File: config.mk
export PLATFORM = ihp-sg13g2
export DESIGN_NAME = std_mem_d1_stream_ctrl
export DESIGN_NICKNAME = d
export VERILOG_FILES = /design/src/rtl/std_mem_d1_stream_ctrl.sv
export SDC_FILE = /design/constraint.sdc
export NUM_CORES = 1
export LEC_CHECK = 0
export BUFFER_PORTS_ARGS = -buffer_cell sg13g2_buf_2
export CAP_MARGIN = 15
export CORE_MARGIN = 20
export CORE_UTILIZATION = 39
export DETAILED_ROUTE_END_ITERATION = 8
export PLACE_DENSITY = 0.88
export SYNTH_ARGS = -nofsm -noshare
export SYNTH_HDL_FRONTEND = slang
export SYNTH_SLANG_ARGS = --single-unit
File: constraint.sdc
create_clock -name clk -period 4 [get_ports clk]
set_clock_uncertainty 0.2 [all_clocks]
set_input_delay 0.4 -clock clk [delete_from_list [all_inputs] [get_ports clk]]
set_output_delay 0.4 -clock clk [all_outputs]
set_load 0.05 [all_outputs]
File: src/rtl/std_mem_d1_stream_ctrl.sv
// Staging-buffer sequencer in front of std_mem_d1: fills a block from an input stream, drains it out.
// Optional build macro STD_MEM_STREAM_REVERSE_EN drains the block in LIFO order instead of FIFO.
module std_mem_d1_stream_ctrl #(
  parameter int WIDTH    = 32,
  parameter int SIZE     = 16,
  parameter int IDX_SIZE = 4
) (
  input  logic                clk,
  input  logic                reset,
  input  logic                go,
  input  logic [IDX_SIZE:0]   count,
  input  logic [WIDTH-1:0]    in_data,
  input  logic                in_valid,
  output logic                in_ready,
  output logic [WIDTH-1:0]    out_data,
  output logic                out_valid,
  input  logic                out_ready,
  output logic [IDX_SIZE-1:0] mem_addr0,
  output logic [WIDTH-1:0]    mem_write_data,
  output logic                mem_write_en,
  input  logic [WIDTH-1:0]    mem_read_data,
  input  logic                mem_done,
  output logic                done
);

  typedef enum logic [2:0] {
    S_IDLE,
    S_FILL,
    S_WAIT,
    S_DRAIN,
    S_FINISH
  } state_e;

  localparam logic [IDX_SIZE:0] SIZE_W = SIZE[IDX_SIZE:0];
  localparam logic [IDX_SIZE:0] ONE    = {{IDX_SIZE{1'b0}}, 1'b1};

  state_e              state_q, state_d;
  logic [IDX_SIZE:0]   ptr_q, ptr_d;
  logic [IDX_SIZE:0]   len_q, len_d;
  logic [IDX_SIZE:0]   count_clamped;
  logic [IDX_SIZE:0]   ptr_inc;

  assign count_clamped = (count > SIZE_W) ? SIZE_W : count;
  // ptr carries one extra bit so a full block (len == 2**IDX_SIZE) never wraps to zero.
  assign ptr_inc       = ptr_q + ONE;

  // NOTE: every signal driven here gets a default first, so no path leaves one unassigned (no latches).
  always_comb begin
    state_d        = state_q;
    ptr_d          = ptr_q;
    len_d          = len_q;
    in_ready       = 1'b0;
    out_valid      = 1'b0;
    out_data       = '0;
    mem_addr0      = '0;
    mem_write_data = '0;
    mem_write_en   = 1'b0;
    done           = 1'b0;

    unique case (state_q)
      S_IDLE: begin
        if (go) begin
          len_d   = count_clamped;
          ptr_d   = '0;
          state_d = (count_clamped != '0) ? S_FILL : S_FINISH;
        end
      end

      S_FILL: begin
        in_ready       = 1'b1;
        mem_addr0      = ptr_q[IDX_SIZE-1:0];
        mem_write_data = in_data;
        mem_write_en   = in_valid;
        if (in_valid) state_d = S_WAIT;
      end

      S_WAIT: begin
        mem_addr0 = ptr_q[IDX_SIZE-1:0];
        if (mem_done) begin
          if (ptr_inc == len_q) begin
`ifdef STD_MEM_STREAM_REVERSE_EN
            ptr_d = len_q - ONE;
`else
            ptr_d = '0;
`endif
            state_d = S_DRAIN;
          end else begin
            ptr_d   = ptr_inc;
            state_d = S_FILL;
          end
        end
      end

      S_DRAIN: begin
        out_valid = 1'b1;
        mem_addr0 = ptr_q[IDX_SIZE-1:0];
        out_data  = mem_read_data;
        if (out_ready) begin
`ifdef STD_MEM_STREAM_REVERSE_EN
          if (ptr_q == '0) state_d = S_FINISH;
          else             ptr_d   = ptr_q - ONE;
`else
          if (ptr_inc == len_q) state_d = S_FINISH;
          else                  ptr_d   = ptr_inc;
`endif
        end
      end

      S_FINISH: begin
        done    = 1'b1;
        ptr_d   = '0;
        state_d = S_IDLE;
      end

      default: state_d = S_IDLE;
    endcase
  end

  // NOTE: state registers use non-blocking assignments so every flop samples pre-edge values.
  always_ff @(posedge clk) begin
    if (reset) begin
      state_q <= S_IDLE;
      ptr_q   <= '0;
      len_q   <= '0;
    end else begin
      state_q <= state_d;
      ptr_q   <= ptr_d;
      len_q   <= len_d;
    end
  end

endmodule
File: ihp-sg13g2_excerpts/config.mk
# Some lines of ihp-sg13g2/config.mk
# The design's config.mk overrides what is set with ?=.
export DONT_USE_CELLS += \
sg13g2_lgcp_1 \
sg13g2_sighold \
sg13g2_slgcp_1 \
sg13g2_dfrbp_2
export CORE_MARGIN ?= 17.5
export PLACE_DENSITY ?= 0.65
export MIN_ROUTING_LAYER    ?= Metal2
export MAX_ROUTING_LAYER    ?= Metal5
File: ihp-sg13g2_excerpts/tech.lef
# Some lines of ihp-sg13g2/lef/sg13g2_tech.lef
LAYER Metal1
  TYPE ROUTING ;
  DIRECTION HORIZONTAL ;
  PITCH 0.42 ;
  WIDTH 0.16 ;
END Metal1
LAYER Metal2
  TYPE ROUTING ;
  DIRECTION VERTICAL ;
  PITCH 0.48 ;
  WIDTH 0.20 ;
END Metal2
LAYER Metal3
  TYPE ROUTING ;
  DIRECTION HORIZONTAL ;
  PITCH 0.42 ;
  WIDTH 0.20 ;
END Metal3
LAYER Metal4
  TYPE ROUTING ;
  DIRECTION VERTICAL ;
  PITCH 0.48 ;
  WIDTH 0.20 ;
END Metal4
LAYER Metal5
  TYPE ROUTING ;
  DIRECTION HORIZONTAL ;
  PITCH 0.42 ;
  WIDTH 0.20 ;
END Metal5
# Some lines of ihp-sg13g2/lef/sg13g2_stdcell.lef
SITE CoreSite
  CLASS CORE ;
  SIZE 0.48 BY 3.78 ;
END CoreSite
File: ihp-sg13g2_excerpts/setRC.tcl
# Some lines of ihp-sg13g2/setRC.tcl
# Resistance in kohm and capacitance in pF, per um of wire. Final timing uses extracted values instead.
set_layer_rc -layer Metal2 -resistance 2.53519E-03 -capacitance 1.69121E-04
set_layer_rc -layer Metal3 -resistance 1.54329E-03 -capacitance 1.82832E-04
set_layer_rc -layer Metal4 -resistance 6.31424E-04 -capacitance 1.66454E-04
set_layer_rc -layer Metal5 -resistance 6.84051E-04 -capacitance 8.57431E-05
set_wire_rc -signal -resistance 2.07259E-03 -capacitance 1.73072E-04
set_wire_rc -clock -resistance 2.48603E-03 -capacitance 1.44812E-04
File: ihp-sg13g2_excerpts/cells.lib
/* Excerpt of the cell library that the flow read, with its values unchanged. It holds, for a
   selection of cell families, the type with the most instances after synthesis (run 1). It also
   covers part of the worst setup path after layout (run 1). Delay tables are given for some arcs of
   that path. Everything else is left out. */
/* ihp-sg13g2/lib/sg13g2_stdcell_typ_1p20V_25C.lib */
library (sg13g2_stdcell_typ_1p20V_25C) {
  delay_model : table_lookup;
  capacitive_load_unit (1,pf);
  leakage_power_unit : "1pW";
  time_unit : "1ns";
  voltage_unit : "1V";
  nom_temperature : 25;
  nom_voltage : 1.2;
  operating_conditions (sg13g2_stdcell_typ_1p20V_25C) {
    process : 1;
    temperature : 25;
    voltage : 1.2;
  }
  lu_table_template (TIMING_DELAY_7x7ds1) {
    variable_1 : input_net_transition;
    variable_2 : total_output_net_capacitance;
  }
  cell (sg13g2_a21oi_1) {
    area : 9.072;
    cell_leakage_power : 114.477;
    pin (Y) {
      direction : "output";
      function : "!((A1*A2)+B1)";
    }
    pin (A1) {
      direction : "input";
      capacitance : 0.00301392;
      rise_capacitance : 0.00298592;
      fall_capacitance : 0.00304192;
    }
    pin (A2) {
      direction : "input";
      capacitance : 0.00304949;
      rise_capacitance : 0.00309582;
      fall_capacitance : 0.00300316;
    }
    pin (B1) {
      direction : "input";
      capacitance : 0.00287829;
      rise_capacitance : 0.0029488;
      fall_capacitance : 0.00280779;
    }
  }
  cell (sg13g2_and2_1) {
    area : 9.072;
    cell_leakage_power : 137.61;
    pin (X) {
      direction : "output";
      function : "(A*B)";
      timing () {
        related_pin : "B";
        timing_sense : positive_unate;
        timing_type : combinational;
        cell_rise (TIMING_DELAY_7x7ds1) {
          index_1 ("0.0186, 0.0966, 0.174, 0.3294, 0.6408, 1.263, 2.5074");
          index_2 ("0.001, 0.0234, 0.039, 0.0648, 0.108, 0.18, 0.3");
          values ( \
            "0.0708644, 0.139707, 0.183297, 0.254913, 0.374553, 0.573992, 0.906072", \
            "0.101782, 0.171414, 0.21506, 0.286705, 0.406499, 0.60576, 0.938076", \
            "0.12286, 0.19369, 0.237393, 0.309169, 0.428788, 0.628273, 0.960245", \
            "0.153264, 0.226618, 0.270243, 0.341977, 0.461873, 0.661303, 0.993491", \
            "0.194895, 0.275986, 0.319144, 0.390797, 0.510158, 0.709518, 1.04161", \
            "0.249501, 0.343695, 0.388548, 0.460117, 0.57928, 0.778562, 1.11102", \
            "0.321032, 0.436225, 0.485923, 0.559083, 0.679413, 0.879465, 1.2122" \
          );
        }
      }
    }
    pin (A) {
      direction : "input";
      capacitance : 0.00254256;
      rise_capacitance : 0.00254437;
      fall_capacitance : 0.00254074;
    }
    pin (B) {
      direction : "input";
      capacitance : 0.00253612;
      rise_capacitance : 0.0025895;
      fall_capacitance : 0.00248274;
    }
  }
  cell (sg13g2_buf_1) {
    area : 7.2576;
    pin (X) {
      direction : "output";
      function : "A";
      timing () {
        related_pin : "A";
        timing_sense : positive_unate;
        timing_type : combinational;
        cell_rise (TIMING_DELAY_7x7ds1) {
          index_1 ("0.0186, 0.0966, 0.174, 0.3294, 0.6408, 1.263, 2.5074");
          index_2 ("0.001, 0.0234, 0.039, 0.0648, 0.108, 0.18, 0.3");
          values ( \
            "0.0497009, 0.115315, 0.158891, 0.230819, 0.350969, 0.551218, 0.884669", \
            "0.0829743, 0.149228, 0.192875, 0.26469, 0.385024, 0.585176, 0.91895", \
            "0.103788, 0.170779, 0.214343, 0.286279, 0.406452, 0.606907, 0.940268", \
            "0.132908, 0.202704, 0.246186, 0.317797, 0.437829, 0.63809, 0.971759", \
            "0.172056, 0.249008, 0.292117, 0.363637, 0.483223, 0.683356, 1.01661", \
            "0.224761, 0.315172, 0.358203, 0.429152, 0.5489, 0.747993, 1.08054", \
            "0.295565, 0.406667, 0.45348, 0.525325, 0.64542, 0.845755, 1.1786" \
          );
        }
      }
    }
    pin (A) {
      direction : "input";
      capacitance : 0.00226339;
      rise_capacitance : 0.00229273;
      fall_capacitance : 0.00223405;
    }
  }
  cell (sg13g2_dfrbpq_1) {
    area : 48.9888;
    cell_leakage_power : 510.516;
    pin (Q) {
      direction : "output";
      function : "IQ";
      timing () {
        related_pin : "CLK";
        timing_sense : non_unate;
        timing_type : rising_edge;
        cell_rise (TIMING_DELAY_7x7ds1) {
          index_1 ("0.0186, 0.0966, 0.174, 0.3294, 0.6408, 1.263, 2.5074");
          index_2 ("0.001, 0.0234, 0.039, 0.0648, 0.108, 0.18, 0.3");
          values ( \
            "0.156312, 0.221556, 0.264872, 0.336742, 0.456284, 0.655461, 0.98727", \
            "0.193883, 0.259702, 0.303134, 0.374646, 0.494267, 0.693571, 1.02603", \
            "0.219552, 0.28525, 0.328671, 0.400172, 0.519756, 0.718981, 1.05283", \
            "0.258003, 0.323679, 0.367198, 0.438686, 0.558207, 0.75734, 1.0894", \
            "0.313349, 0.378983, 0.422406, 0.494019, 0.613563, 0.812697, 1.14462", \
            "0.389671, 0.455303, 0.498808, 0.570266, 0.689911, 0.889149, 1.22102", \
            "0.492522, 0.55849, 0.601935, 0.673454, 0.793027, 0.992345, 1.32417" \
          );
        }
      }
    }
    pin (CLK) {
      direction : "input";
      capacitance : 0.00276968;
      rise_capacitance : 0.00296935;
      fall_capacitance : 0.00253673;
    }
    pin (D) {
      direction : "input";
      capacitance : 0.00141962;
      rise_capacitance : 0.00140953;
      fall_capacitance : 0.00142972;
    }
    pin (RESET_B) {
      direction : "input";
      capacitance : 0.00508666;
      rise_capacitance : 0.00509659;
      fall_capacitance : 0.00507838;
    }
    ff (IQ,IQN) {
      clear : "RESET_B'";
      clocked_on : "CLK";
      next_state : "D";
    }
  }
  cell (sg13g2_inv_1) {
    area : 5.4432;
    cell_leakage_power : 63.0032;
    pin (Y) {
      direction : "output";
      function : "!(A)";
    }
    pin (A) {
      direction : "input";
      capacitance : 0.00286745;
      rise_capacitance : 0.0029192;
      fall_capacitance : 0.00281571;
    }
  }
  cell (sg13g2_nor2_1) {
    area : 7.2576;
    cell_leakage_power : 82.9235;
    pin (Y) {
      direction : "output";
      function : "!(A+B)";
    }
    pin (A) {
      direction : "input";
      capacitance : 0.00304068;
      rise_capacitance : 0.00301218;
      fall_capacitance : 0.00306918;
    }
    pin (B) {
      direction : "input";
      capacitance : 0.00291906;
      rise_capacitance : 0.00299277;
      fall_capacitance : 0.00284534;
    }
  }
}
# The excerpt's cells in the synthesized netlist (run 1)
[synth_cells_by_type]
columns = ["cell_type", "n", "area_um2"]
rows = [
  ["and2_1", 68, 616.9],
  ["dfrbpq_1", 13, 636.9],
  ["inv_1", 12, 65.3],
  ["a21oi_1", 11, 99.8],
  ["nor2_1", 11, 79.8],
  ["buf_1", 9, 65.3],
  ["other types (25)", 70, 763.7],
  ["all cells", 194, 2327.7],
]

# Cell delays on the worst setup path of the routed design (run 1)
# Loads are pin plus wire capacitance. Wire resistance can move a delay away from a plain table lookup.
[layout_launch]
path_kind = "reg2out"
launch_clock_arrival_ns = 0.1786
[layout_arcs]
columns = ["cell_type", "arc", "edge_in_out", "input_wire_delay_ns", "in_slew_ns", "load_pF", "arc_delay_ns"]
rows = [
  ["dfrbpq_1", "CLK->Q", "rise->rise", 0.0000, 0.0500, 0.0181, 0.2213],
  ["buf_1", "A->X", "rise->rise", 0.0001, 0.0811, 0.0338, 0.1712],
  ["nor2b_1", "B_N->Y", "rise->rise", 0.0002, 0.1432, 0.0110, 0.1774],
  ["and2_1", "B->X", "rise->rise", 0.0001, 0.1121, 0.0187, 0.1611],
  ["buf_1", "A->X", "rise->rise", 0.0001, 0.0883, 0.0265, 0.1542],
  ["buf_1", "A->X", "rise->rise", 0.0002, 0.1143, 0.0305, 0.1737],
  ["and2_1", "B->X", "rise->rise", 0.0002, 0.1303, 0.0065, 0.1281],
  ["buf_2", "A->X", "rise->rise", 0.0001, 0.0407, 0.0565, 0.1499],
]
[layout_path_end]
t_arrival_ns = 1.5178
required_time_ns = 3.4000
path_slack_ns = 1.8822

==> results of run 1 <==
[state kept, by name, summed over array words and instances (netlist names)]
signal	cells
len_q	5
ptr_q	5
state_q	3
[kinds of logic after synthesis]
| kind of cell | count (synthesis) |
|---|---|
| other | 1 |
| flip-flops | 13 |
| AND/OR/NAND/NOR | 121 |
| AO/OA/AOI/OAI | 25 |
| XOR/XNOR | 5 |
| multiplexers | 5 |
| buffers and inverters | 24 |
[power by group through the flow]
stage / Clock (uW) / Sequential (uW) / Combinational (uW)
global route: 64.6 / 197 / 345
global placement: 0 / 199 / 319
finish: 58.5 / 197 / 327
CTS: 59.8 / 197 / 326
floorplan: 0 / 194 / 232
detailed placement: 0 / 199 / 325
[cell type report]
type | instances | area, um^2
clock buffers | 3 | 43.5
flip-flops and latches | 13 | 637
tie cells | 13 | 94.3
inverters | 13 | 72.6
clock inverters | 1 | 5.44
repair buffers | 158 | 1410
multi-input cells | 156 | 1510
fillers | 318 | 1740
[per-stage QoR]
| stage | power, uW | std cells | setup WS (ns) |
|---|---|---|---|
| after floorplan | 426 | 206 | 2.34 |
| after global placement | 518 | 353 | 2.18 |
| after detailed placement | 524 | 353 | 2.10 |
| after CTS | 583 | 357 | 1.87 |
| after global routing | 606 | 357 | 1.77 |
| final | 583 | 357 | 1.88 |
[worst register-to-register path: stages (launching register included)]
cell,delay (ns)
dfrbpq_1,0.22
buf_1,0.17
nor2b_1,0.18
nor2b_1,0.24
nand2_1,0.11
a21oi_1,0.20
a22oi_1,0.12
o21ai_1,0.07
[per-layer routing]
layer	track usage, %	wire length [um]
Metal2	22.5	4800
Metal3	13.9	4250
Metal4	0.137	197
Metal5	0	8
[synthesized netlist by cell type, drive strengths merged, types with 2 or more instances]
| cell type | n |
|---|---|
| a21oi | 11 |
| a22oi | 5 |
| and2 | 68 |
| and3 | 4 |
| buf | 11 |
| dfrbpq | 13 |
| inv | 13 |
| mux2 | 5 |
| nand2 | 9 |
| nand2b | 4 |
| nand3 | 2 |
| nor2 | 13 |
| nor2b | 6 |
| nor3 | 10 |
| nor4 | 2 |
| o21ai | 7 |
| xnor2 | 2 |
| xor2 | 3 |
[final timing paths]
kind                                              start                     to  cells after the start
worst max-delay path            state_q[1]$_SDFFE_PP0P_           out_data[24]                      7
worst min-delay path              len_q[2]$_SDFFE_PP0P_  len_q[2]$_SDFFE_PP0P_                      2
worst max register to register  state_q[1]$_SDFFE_PP0P_  ptr_q[3]$_SDFFE_PP0P_                      7
worst min register to register    len_q[2]$_SDFFE_PP0P_  len_q[2]$_SDFFE_PP0P_                      2
==> results by group, run 1 <==
Run status
  – Result of the run: completed

Worst setup path
  – Critical Path RT: 3.40 ns
  – CP max stage cell: dfrbpq_1
  – Critical Path Max Stage Delay: 0.22 ns
  – WP data arrival: 1.52 ns
  – CP cell instances: buf_1 > nor2b_1 > and2_1 > buf_1 > buf_1 > and2_1 > buf_2
  – Critical path type: flip-flop to output port
  – Top cell by count, worst path: buf_1
  – Critical Path Source Type: flip-flop
  – Critical path endpoint category: output port
  – Reg2reg setup slack: 2.35 ns
  – Max FO, Critical Path: 8
  – Top delay family on crit path: buffers and inverters
  – Buffers and inverters on the worst path: 4

Place
  – IO Port Bufs: 146
  – Final GP Congestion: 0.649
  – DP HPWL: 8200 um
  – Placed cell area: 3730 um^2

Clocking
  – Hold buffers post-CTS: 0
  – CTS Buf Count: 3
  – Setup Fix Bufs, Post-CTS: 0
  – H-tree depth: 1
  – Clock Root Buffer: buf_4
  – CTS Buffer Depth: 2
  – CTS resizes: 0
  – Clock sinks: 13
  – CTS clk-pin slew, worst paths: 0.05 ns
  – Worst-Skew Late Latency: 0.18 ns
  – CTS tree: done

Drt
  – DRT Wirelength: 9250 um
  – TritonRoute pass-1 iters: 4
  – DRC errors left: 0
  – Vias: 1768
  – Via density: 4.95
  – Final ANT Viol Nets: 0
  – Initial drt markers: 94
  – Avg WL per Cell: 25.9 um

Layout
  – P&R area growth vs syn: 62.3%
  – Non-Filler Cell Area, Final: 3780 um^2
  – Inserted Diodes: 0
  – Final #Nets: 433
  – Most frequent cells in the layout: 146 x buf_2, 68 x and2_1, 13 x inv_1, 13 x dfrbpq_1, 13 x tiehi
  – Share of cells above drive strength 1: 43.4%
  – Util after Layout: 68.5%
  – Most common cell after layout, fill and taps aside: buf_2

Logic synthesis
  – Largest family of logic cells by synthesized area: simple AND/OR/NAND/NOR gates
  – Portion of netlist area occupied by mux cells: 3.90%
  – Ys flop type: dfrbpq_1
  – Compound-cell area share of the yosys netlist: 10.5%
  – Largest cells by area after synthesis: dfrbpq_1 27%, and2_1 27%, a21oi_1 4.3%
  – Post-synth top area share: 27.4%
  – Post-synthesis xor/xnor area fraction: 3.12%
  – Mapped cell area: 2330 um^2
  – Seq/Total Area, Yosys: 27.4%
  – Distinct cells, synth: 31
  – Yosys warns: 1
  – Largest area contributor in the netlist: dfrbpq_1
  – Avg Cell Area, Syn: 12.0 um^2
  – Cell count after synthesis: 194
  – Synth Register Bits: 13
  – Simple-Gate Fraction of Synth Area: 47.5%

Pwr
  – Flop pwr share: 33.8%
  – Sw Pwr: 256 uW
  – Power share of the clock group: 10.0%
  – Leak: 0.128 uW
  – Pwr Density: 154 nW/um^2
  – Comb pwr share: 56.2%
  – Max VDD drop: 0.00140 V
  – Net Sw Frac: 43.9%
  – P_int: 327 uW

Global route
  – Number of global-route vias before repair: 1640
  – Largest net degree at the start of global routing: 9
  – Grt total ovfl: 0
  – First-pass GRT wire length: 13100 um
  – GR Util All Layers: 8.85%
  – Initial antenna violation count: 0

Floorplanning
  – Core ar.: 5520 um^2
  – DIE HEIGHT: 117 um
  – Die W: 117 um
  – Core Rows: 19
  – Initial Util: 42.2%
  – Tapcell Cnt: 0
  – Die Area: 13700 um^2
  – I/O pins: 147

Timing
  – Max transition margin: 91.6%
  – Final worst-path cycle share: 52.9%
  – Fmax: 472 MHz
  – Setup_tns: 0 ns
  – Max Slew Vio Count: 0
  – Tightest Pin Transition: 0.212 ns
  – Min Clock Period, post-route: 2.12 ns
  – Final Hold Vio Count: 0
  – Final hold slack: 0.120 ns
  – Setup Viol. Count Final: 0
  – Max-fanout violation count: 0
  – RSZ-0062 raised after global routing: false

Worst hold path
  – Worst min path class: flip-flop to flip-flop

Flow run
  – Max cap viols: 0
Note: power is estimated with default switching activity, not from simulation.
==> inputs of run 2 (changes only) <==
--- a/config.mk
+++ b/config.mk
@@ -8,9 +8,9 @@
 export BUFFER_PORTS_ARGS = -buffer_cell sg13g2_buf_2
 export CAP_MARGIN = 15
 export CORE_MARGIN = 20
-export CORE_UTILIZATION = 39
+export CORE_UTILIZATION = 35
 export DETAILED_ROUTE_END_ITERATION = 8
-export PLACE_DENSITY = 0.88
+export PLACE_DENSITY = 0.84
 export SYNTH_ARGS = -nofsm -noshare
 export SYNTH_HDL_FRONTEND = slang
 export SYNTH_SLANG_ARGS = --single-unit
==> constraint.sdc (replaced) <==
create_clock -name clk -period 1.75 [get_ports clk]
set_clock_uncertainty 0.2 [all_clocks]
set_input_delay 0.175 -clock clk [delete_from_list [all_inputs] [get_ports clk]]
set_output_delay 0.175 -clock clk [all_outputs]
set_load 0.05 [all_outputs]
==> results by group, run 2 (same netlist as run 1, synthesis figures left out) <==
Drt
  – DRC errors left: 0
  – TritonRoute pass-1 iters: 4
  – Final ANT Viol Nets: 0
  – Avg WL per Cell: 24.6 um
  – Vias: 1738
  – DRT Wirelength: 8870 um
  – Initial drt markers: 56
  – Via density: 4.83

Floorplanning
  – Die W: 122 um
  – Tapcell Cnt: 0
  – Initial Util: 38.0%
  – DIE HEIGHT: 122 um
  – Core Rows: 20
  – I/O pins: 147
  – Die Area: 14800 um^2
  – Core ar.: 6130 um^2

Clocking
  – Hold buffers post-CTS: 1
  – CTS Buf Count: 3
  – CTS clk-pin slew, worst paths: 0.05 ns
  – H-tree depth: 1
  – Worst-Skew Late Latency: 0.17 ns
  – CTS Buffer Depth: 2
  – CTS resizes: 0
  – CTS tree: done
  – Clock Root Buffer: buf_4
  – Clock sinks: 13
  – Setup Fix Bufs, Post-CTS: 0

Worst setup path
  – Reg2reg setup slack: 0.24 ns
  – Max FO, Critical Path: 8
  – Critical Path RT: 1.37 ns
  – Critical path type: flip-flop to output port
  – Critical Path Source Type: flip-flop
  – WP data arrival: 1.28 ns
  – Critical path endpoint category: output port

Pwr
  – Max VDD drop: 0.00208 V
  – Comb pwr share: 56.2%
  – Flop pwr share: 34.1%
  – Sw Pwr: 572 uW
  – Pwr Density: 347 nW/um^2
  – Power share of the clock group: 9.6%
  – Net Sw Frac: 43.2%
  – P_int: 751 uW
  – Leak: 0.168 uW

Place
  – Placed cell area: 3740 um^2
  – IO Port Bufs: 146
  – Final GP Congestion: 0.516
  – Inst Count DP: 355
  – Post-place setup slack: 0.278 ns
  – DP HPWL: 8020 um

Layout
  – Final non-filler cell total: 360
  – P&R area growth vs syn: 63.6%
  – Non-Filler Cell Area, Final: 3810 um^2
  – Largest registers: len_q x5, ptr_q x5, state_q x3
  – Inserted Diodes: 0
  – Most common cell after layout, fill and taps aside: buf_2
  – Final #Nets: 436
  – Share of cells above drive strength 1: 43.1%
  – Most frequent cells in the layout: 146 x buf_2, 68 x and2_1, 14 x buf_1

Timing
  – Min Clock Period, post-route: 1.66 ns
  – Setup WS post-layout: 0.0928 ns
  – Setup_tns: 0 ns
  – RSZ-0062 raised after global routing: false
  – Setup Viol. Count Final: 0
  – Tightest Pin Transition: 0.226 ns
  – Final worst-path cycle share: 94.7%
  – Fmax: 603 MHz
  – Max-fanout violation count: 0
  – Final Hold Vio Count: 0
  – Max transition margin: 91.0%
  – Max Slew Vio Count: 0
  – Final hold slack: 0.0335 ns

Global route
  – Grt total ovfl: 0
  – First-pass GRT wire length: 12500 um
  – Largest net degree at the start of global routing: 9
  – Initial antenna violation count: 0
  – Number of global-route vias before repair: 1691
  – GR Util All Layers: 7.86%

Worst hold path
  – Worst min path class: input port to flip-flop

Run status
  – Result of the run: completed

Flow run
  – Max cap viols: 0
run 2: per-stage QoR:
step | total power, uW | utilization (%)
finish | 1320 | 62.1
global placement | 1190 | 61.0
CTS | 1320 | 62.1
global route | 1380 | 62.1
detailed placement | 1200 | 61.0
floorplan | 974 | -
run 2: cell type report:
class / instances / area, um^2
repair buffers: 161 / 1440
inverters: 13 / 72.6
tie cells: 13 / 94.3
clock buffers: 3 / 43.5
multi-input cells: 156 / 1510
flip-flops and latches: 13 / 637
clock inverters: 1 / 5.44
fillers: 358 / 2320
run 2: layer usage:
metal / GRT usage [%] / vias to the layer above / wire (um)
Metal5: 0 / - / 0
Metal1: - / 950 / -
Metal4: 0 / 0 / 67
Metal2: 20.4 / 769 / 4750
Metal3: 12.1 / 19 / 4050
run 2: critical path, stage by stage, from the launching register on:
cell      delay (ns)
dfrbpq_1        0.29
inv_2           0.12
nor3_2          0.23
buf_1           0.21
and2_1          0.12
buf_2           0.14
run 2: power by group through the flow:
stage	clock network [uW]	registers [uW]	logic (uW)
3_5_place_dp	0	458	738
4_1_cts	130	452	742
5_1_grt	141	454	787
6_report	127	452	744
2_1_floorplan	0	444	530
3_3_place_gp	0	457	729
run 2: path summary, 6_finish.rpt:
| kind | endpoint | cells past startpoint | from |
|---|---|---|---|
| worst min-delay path | len_q[2]$_SDFFE_PP0P_ | 5 | count[2] |
| worst max-delay path | mem_write_data[12] | 5 | state_q[0]$_SDFFE_PP0P_ |
| worst max register to register | ptr_q[1]$_SDFFE_PP0P_ | 6 | ptr_q[1]$_SDFFE_PP0P_ |
| worst min register to register | len_q[3]$_SDFFE_PP0P_ | 2 | len_q[3]$_SDFFE_PP0P_ |
==> inputs of run 3 (changes only) <==
--- a/config.mk
+++ b/config.mk
@@ -5,7 +5,7 @@
 export SDC_FILE = /design/constraint.sdc
 export NUM_CORES = 1
 export LEC_CHECK = 0
-export BUFFER_PORTS_ARGS = -buffer_cell sg13g2_buf_2
+export BUFFER_PORTS_ARGS = -buffer_cell sg13g2_buf_4
 export CAP_MARGIN = 15
 export CORE_MARGIN = 20
 export CORE_UTILIZATION = 35
==> results by group, run 3 (same netlist as run 1, synthesis figures left out) <==
Worst hold path
  – Hold wc startpoint: count[4]
  – Worst min path class: input port to flip-flop

Drt
  – Initial drt markers: 75
  – Max layer used: Metal4
  – Avg WL per Cell: 27.0 um
  – Metal2 Wirelength: 4980 um
  – Vias: 1777
  – TritonRoute pass-1 iters: 4
  – Final ANT Viol Nets: 0
  – DRC errors left: 0
  – DRT Wirelength: 9770 um
  – Metal3 Wirelength: 4490 um
  – Via density: 4.91
  – Metal4 WL post-DR: 291 um

Worst setup path
  – CP max stage cell: dfrbpq_1
  – Critical Path Source Type: flip-flop
  – CP Capture Point: mem_write_data[23]
  – R2R cell count: 6
  – Top cell by count, worst path: buf_2
  – Critical Path Max Stage Delay: 0.28 ns
  – CP Launch Point: state_q[0]$_SDFFE_PP0P_
  – Critical path type: flip-flop to output port
  – Critical R2R Launch: ptr_q[1]$_SDFFE_PP0P_
  – Critical R2R Capture: ptr_q[2]$_SDFFE_PP0P_
  – WP data arrival: 1.26 ns
  – Critical Path RT: 1.37 ns
  – Reg2reg setup slack: 0.24 ns
  – Max FO, Critical Path: 8
  – Critical path endpoint category: output port
  – CP cell instances: inv_2 > nor3_2 > buf_2 > buf_2 > and2_1 > buf_4

Global route
  – Number of global-route vias before repair: 1653
  – GR Util All Layers: 8.72%
  – First-pass GRT wire length: 13600 um
  – Initial antenna violation count: 0
  – Grt total ovfl: 0
  – Largest net degree at the start of global routing: 9

Timing
  – Min Clock Period, post-route: 1.63 ns
  – Max transition margin: 91.2%
  – Tightest Pin Transition: 0.220 ns
  – Fmax: 613 MHz
  – Final hold slack: 0.0241 ns
  – Max Slew Vio Count: 0
  – Final Hold Vio Count: 0
  – Max-fanout violation count: 0
  – Final worst-path cycle share: 93.3%
  – Setup Viol. Count Final: 0
  – RSZ-0062 raised after global routing: false
  – Setup_tns: 0 ns

Clocking
  – CTS clk-pin slew, worst paths: 0.05 ns
  – Clock Root Buffer: buf_4
  – CTS Buf Count: 3
  – CTS tree: done
  – CTS resizes: 0
  – Worst-Skew Late Latency: 0.17 ns
  – Clock sinks: 13
  – CTS Buffer Depth: 2
  – H-tree depth: 1

Layout
  – Register area: 637 um^2
  – Most common cell after layout, fill and taps aside: buf_4
  – P&R area growth vs syn: 98.6%
  – # fillers: 328
  – Largest registers: len_q x5, ptr_q x5, state_q x3
  – Share of cells above drive strength 1: 43.6%
  – Final #Nets: 438
  – Multi-input gate area: 1510 um^2
  – Most frequent cells in the layout: 149 x buf_4, 68 x and2_1
  – Inserted Diodes: 0

Floorplanning
  – Tapcell Cnt: 0
  – DIE HEIGHT: 122 um
  – Die W: 122 um
  – Initial Util: 38.0%
  – Die Area: 14800 um^2
  – Core Rows: 20
  – Core ar.: 6130 um^2
  – I/O pins: 147

Place
  – Final GP Congestion: 0.529
  – IO Port Bufs: 146
  – DP HPWL: 8980 um

Pwr
  – Leak: 0.133 uW
  – Max VDD drop: 0.00417 V
  – Pwr Density: 314 nW/um^2

Run status
  – Result of the run: completed

Flow run
  – Max cap viols: 0
run 3: changes by cell type in the layout (fill, tap and decap cells not counted):
cell,previous run,this run
buf_4,3,149
buf_2,146,3
buf_1,14,13
run 3: cell type report:
cell class / instances / area share, %
repair buffers: 163 / 48.8
clock buffers: 3 / 0.942
clock inverters: 1 / 0.118
flip-flops and latches: 13 / 13.8
inverters: 13 / 1.57
tie cells: 13 / 2.04
multi-input cells: 156 / 32.7
run 3: routing by layer:
layer | track usage (%) | vias to the layer above
Metal3 | 13.3 | 39
Metal1 | - | 954
Metal2 | 22.8 | 784
Metal5 | 0 | -
Metal4 | 0 | 0
run 3: worst min path at each step:
stage	slack, ns	cells after the start	endpoint
4_1_cts	0.02	5	len_q[0]$_SDFFE_PP0P_
3_3_place_gp	0.10	2	len_q[3]$_SDFFE_PP0P_
5_1_grt	0.02	4	len_q[0]$_SDFFE_PP0P_
2_1_floorplan	0.03	1	len_q[4]$_SDFFE_PP0P_
3_5_place_dp	0.13	2	len_q[0]$_SDFFE_PP0P_
6_report	0.02	4	len_q[1]$_SDFFE_PP0P_
run 3: critical path, delay by kind of cell (launching register included):
kind / cells / cell delay, ns
AND/OR/NAND/NOR: 2 / 0.27
flip-flops: 1 / 0.28
buffers and inverters: 4 / 0.53
run 3: report_power, final:
group	switching [uW]	internal, uW	total, uW
logic	504	367	871
registers	19.0	431	450
clock network	63.4	65.0	128
total	586	864	1450
run 3: metrics by stage:
step	instance area, um^2	total power (uW)	util (%)	instances	worst slack, ns
6_report	4620	1450	75.4	362	0.118
5_1_grt	4620	1510	75.4	362	0.0165
4_1_cts	4610	1450	75.1	360	0.0409
3_5_place_dp	4540	1320	74.1	355	0.244
3_3_place_gp	4540	1310	74.1	355	0.277
2_1_floorplan	2410	974	-	206	0.319
run 3: what timing repair did:
| item | CTS | global route |
|---|---|---|
| endpoints found under the hold margin | 5 | 0 |
| setup endpoints to repair | 0 | 18 |
| hold buffers | 1 | 0 |
| setup buffers | 0 | 2 |
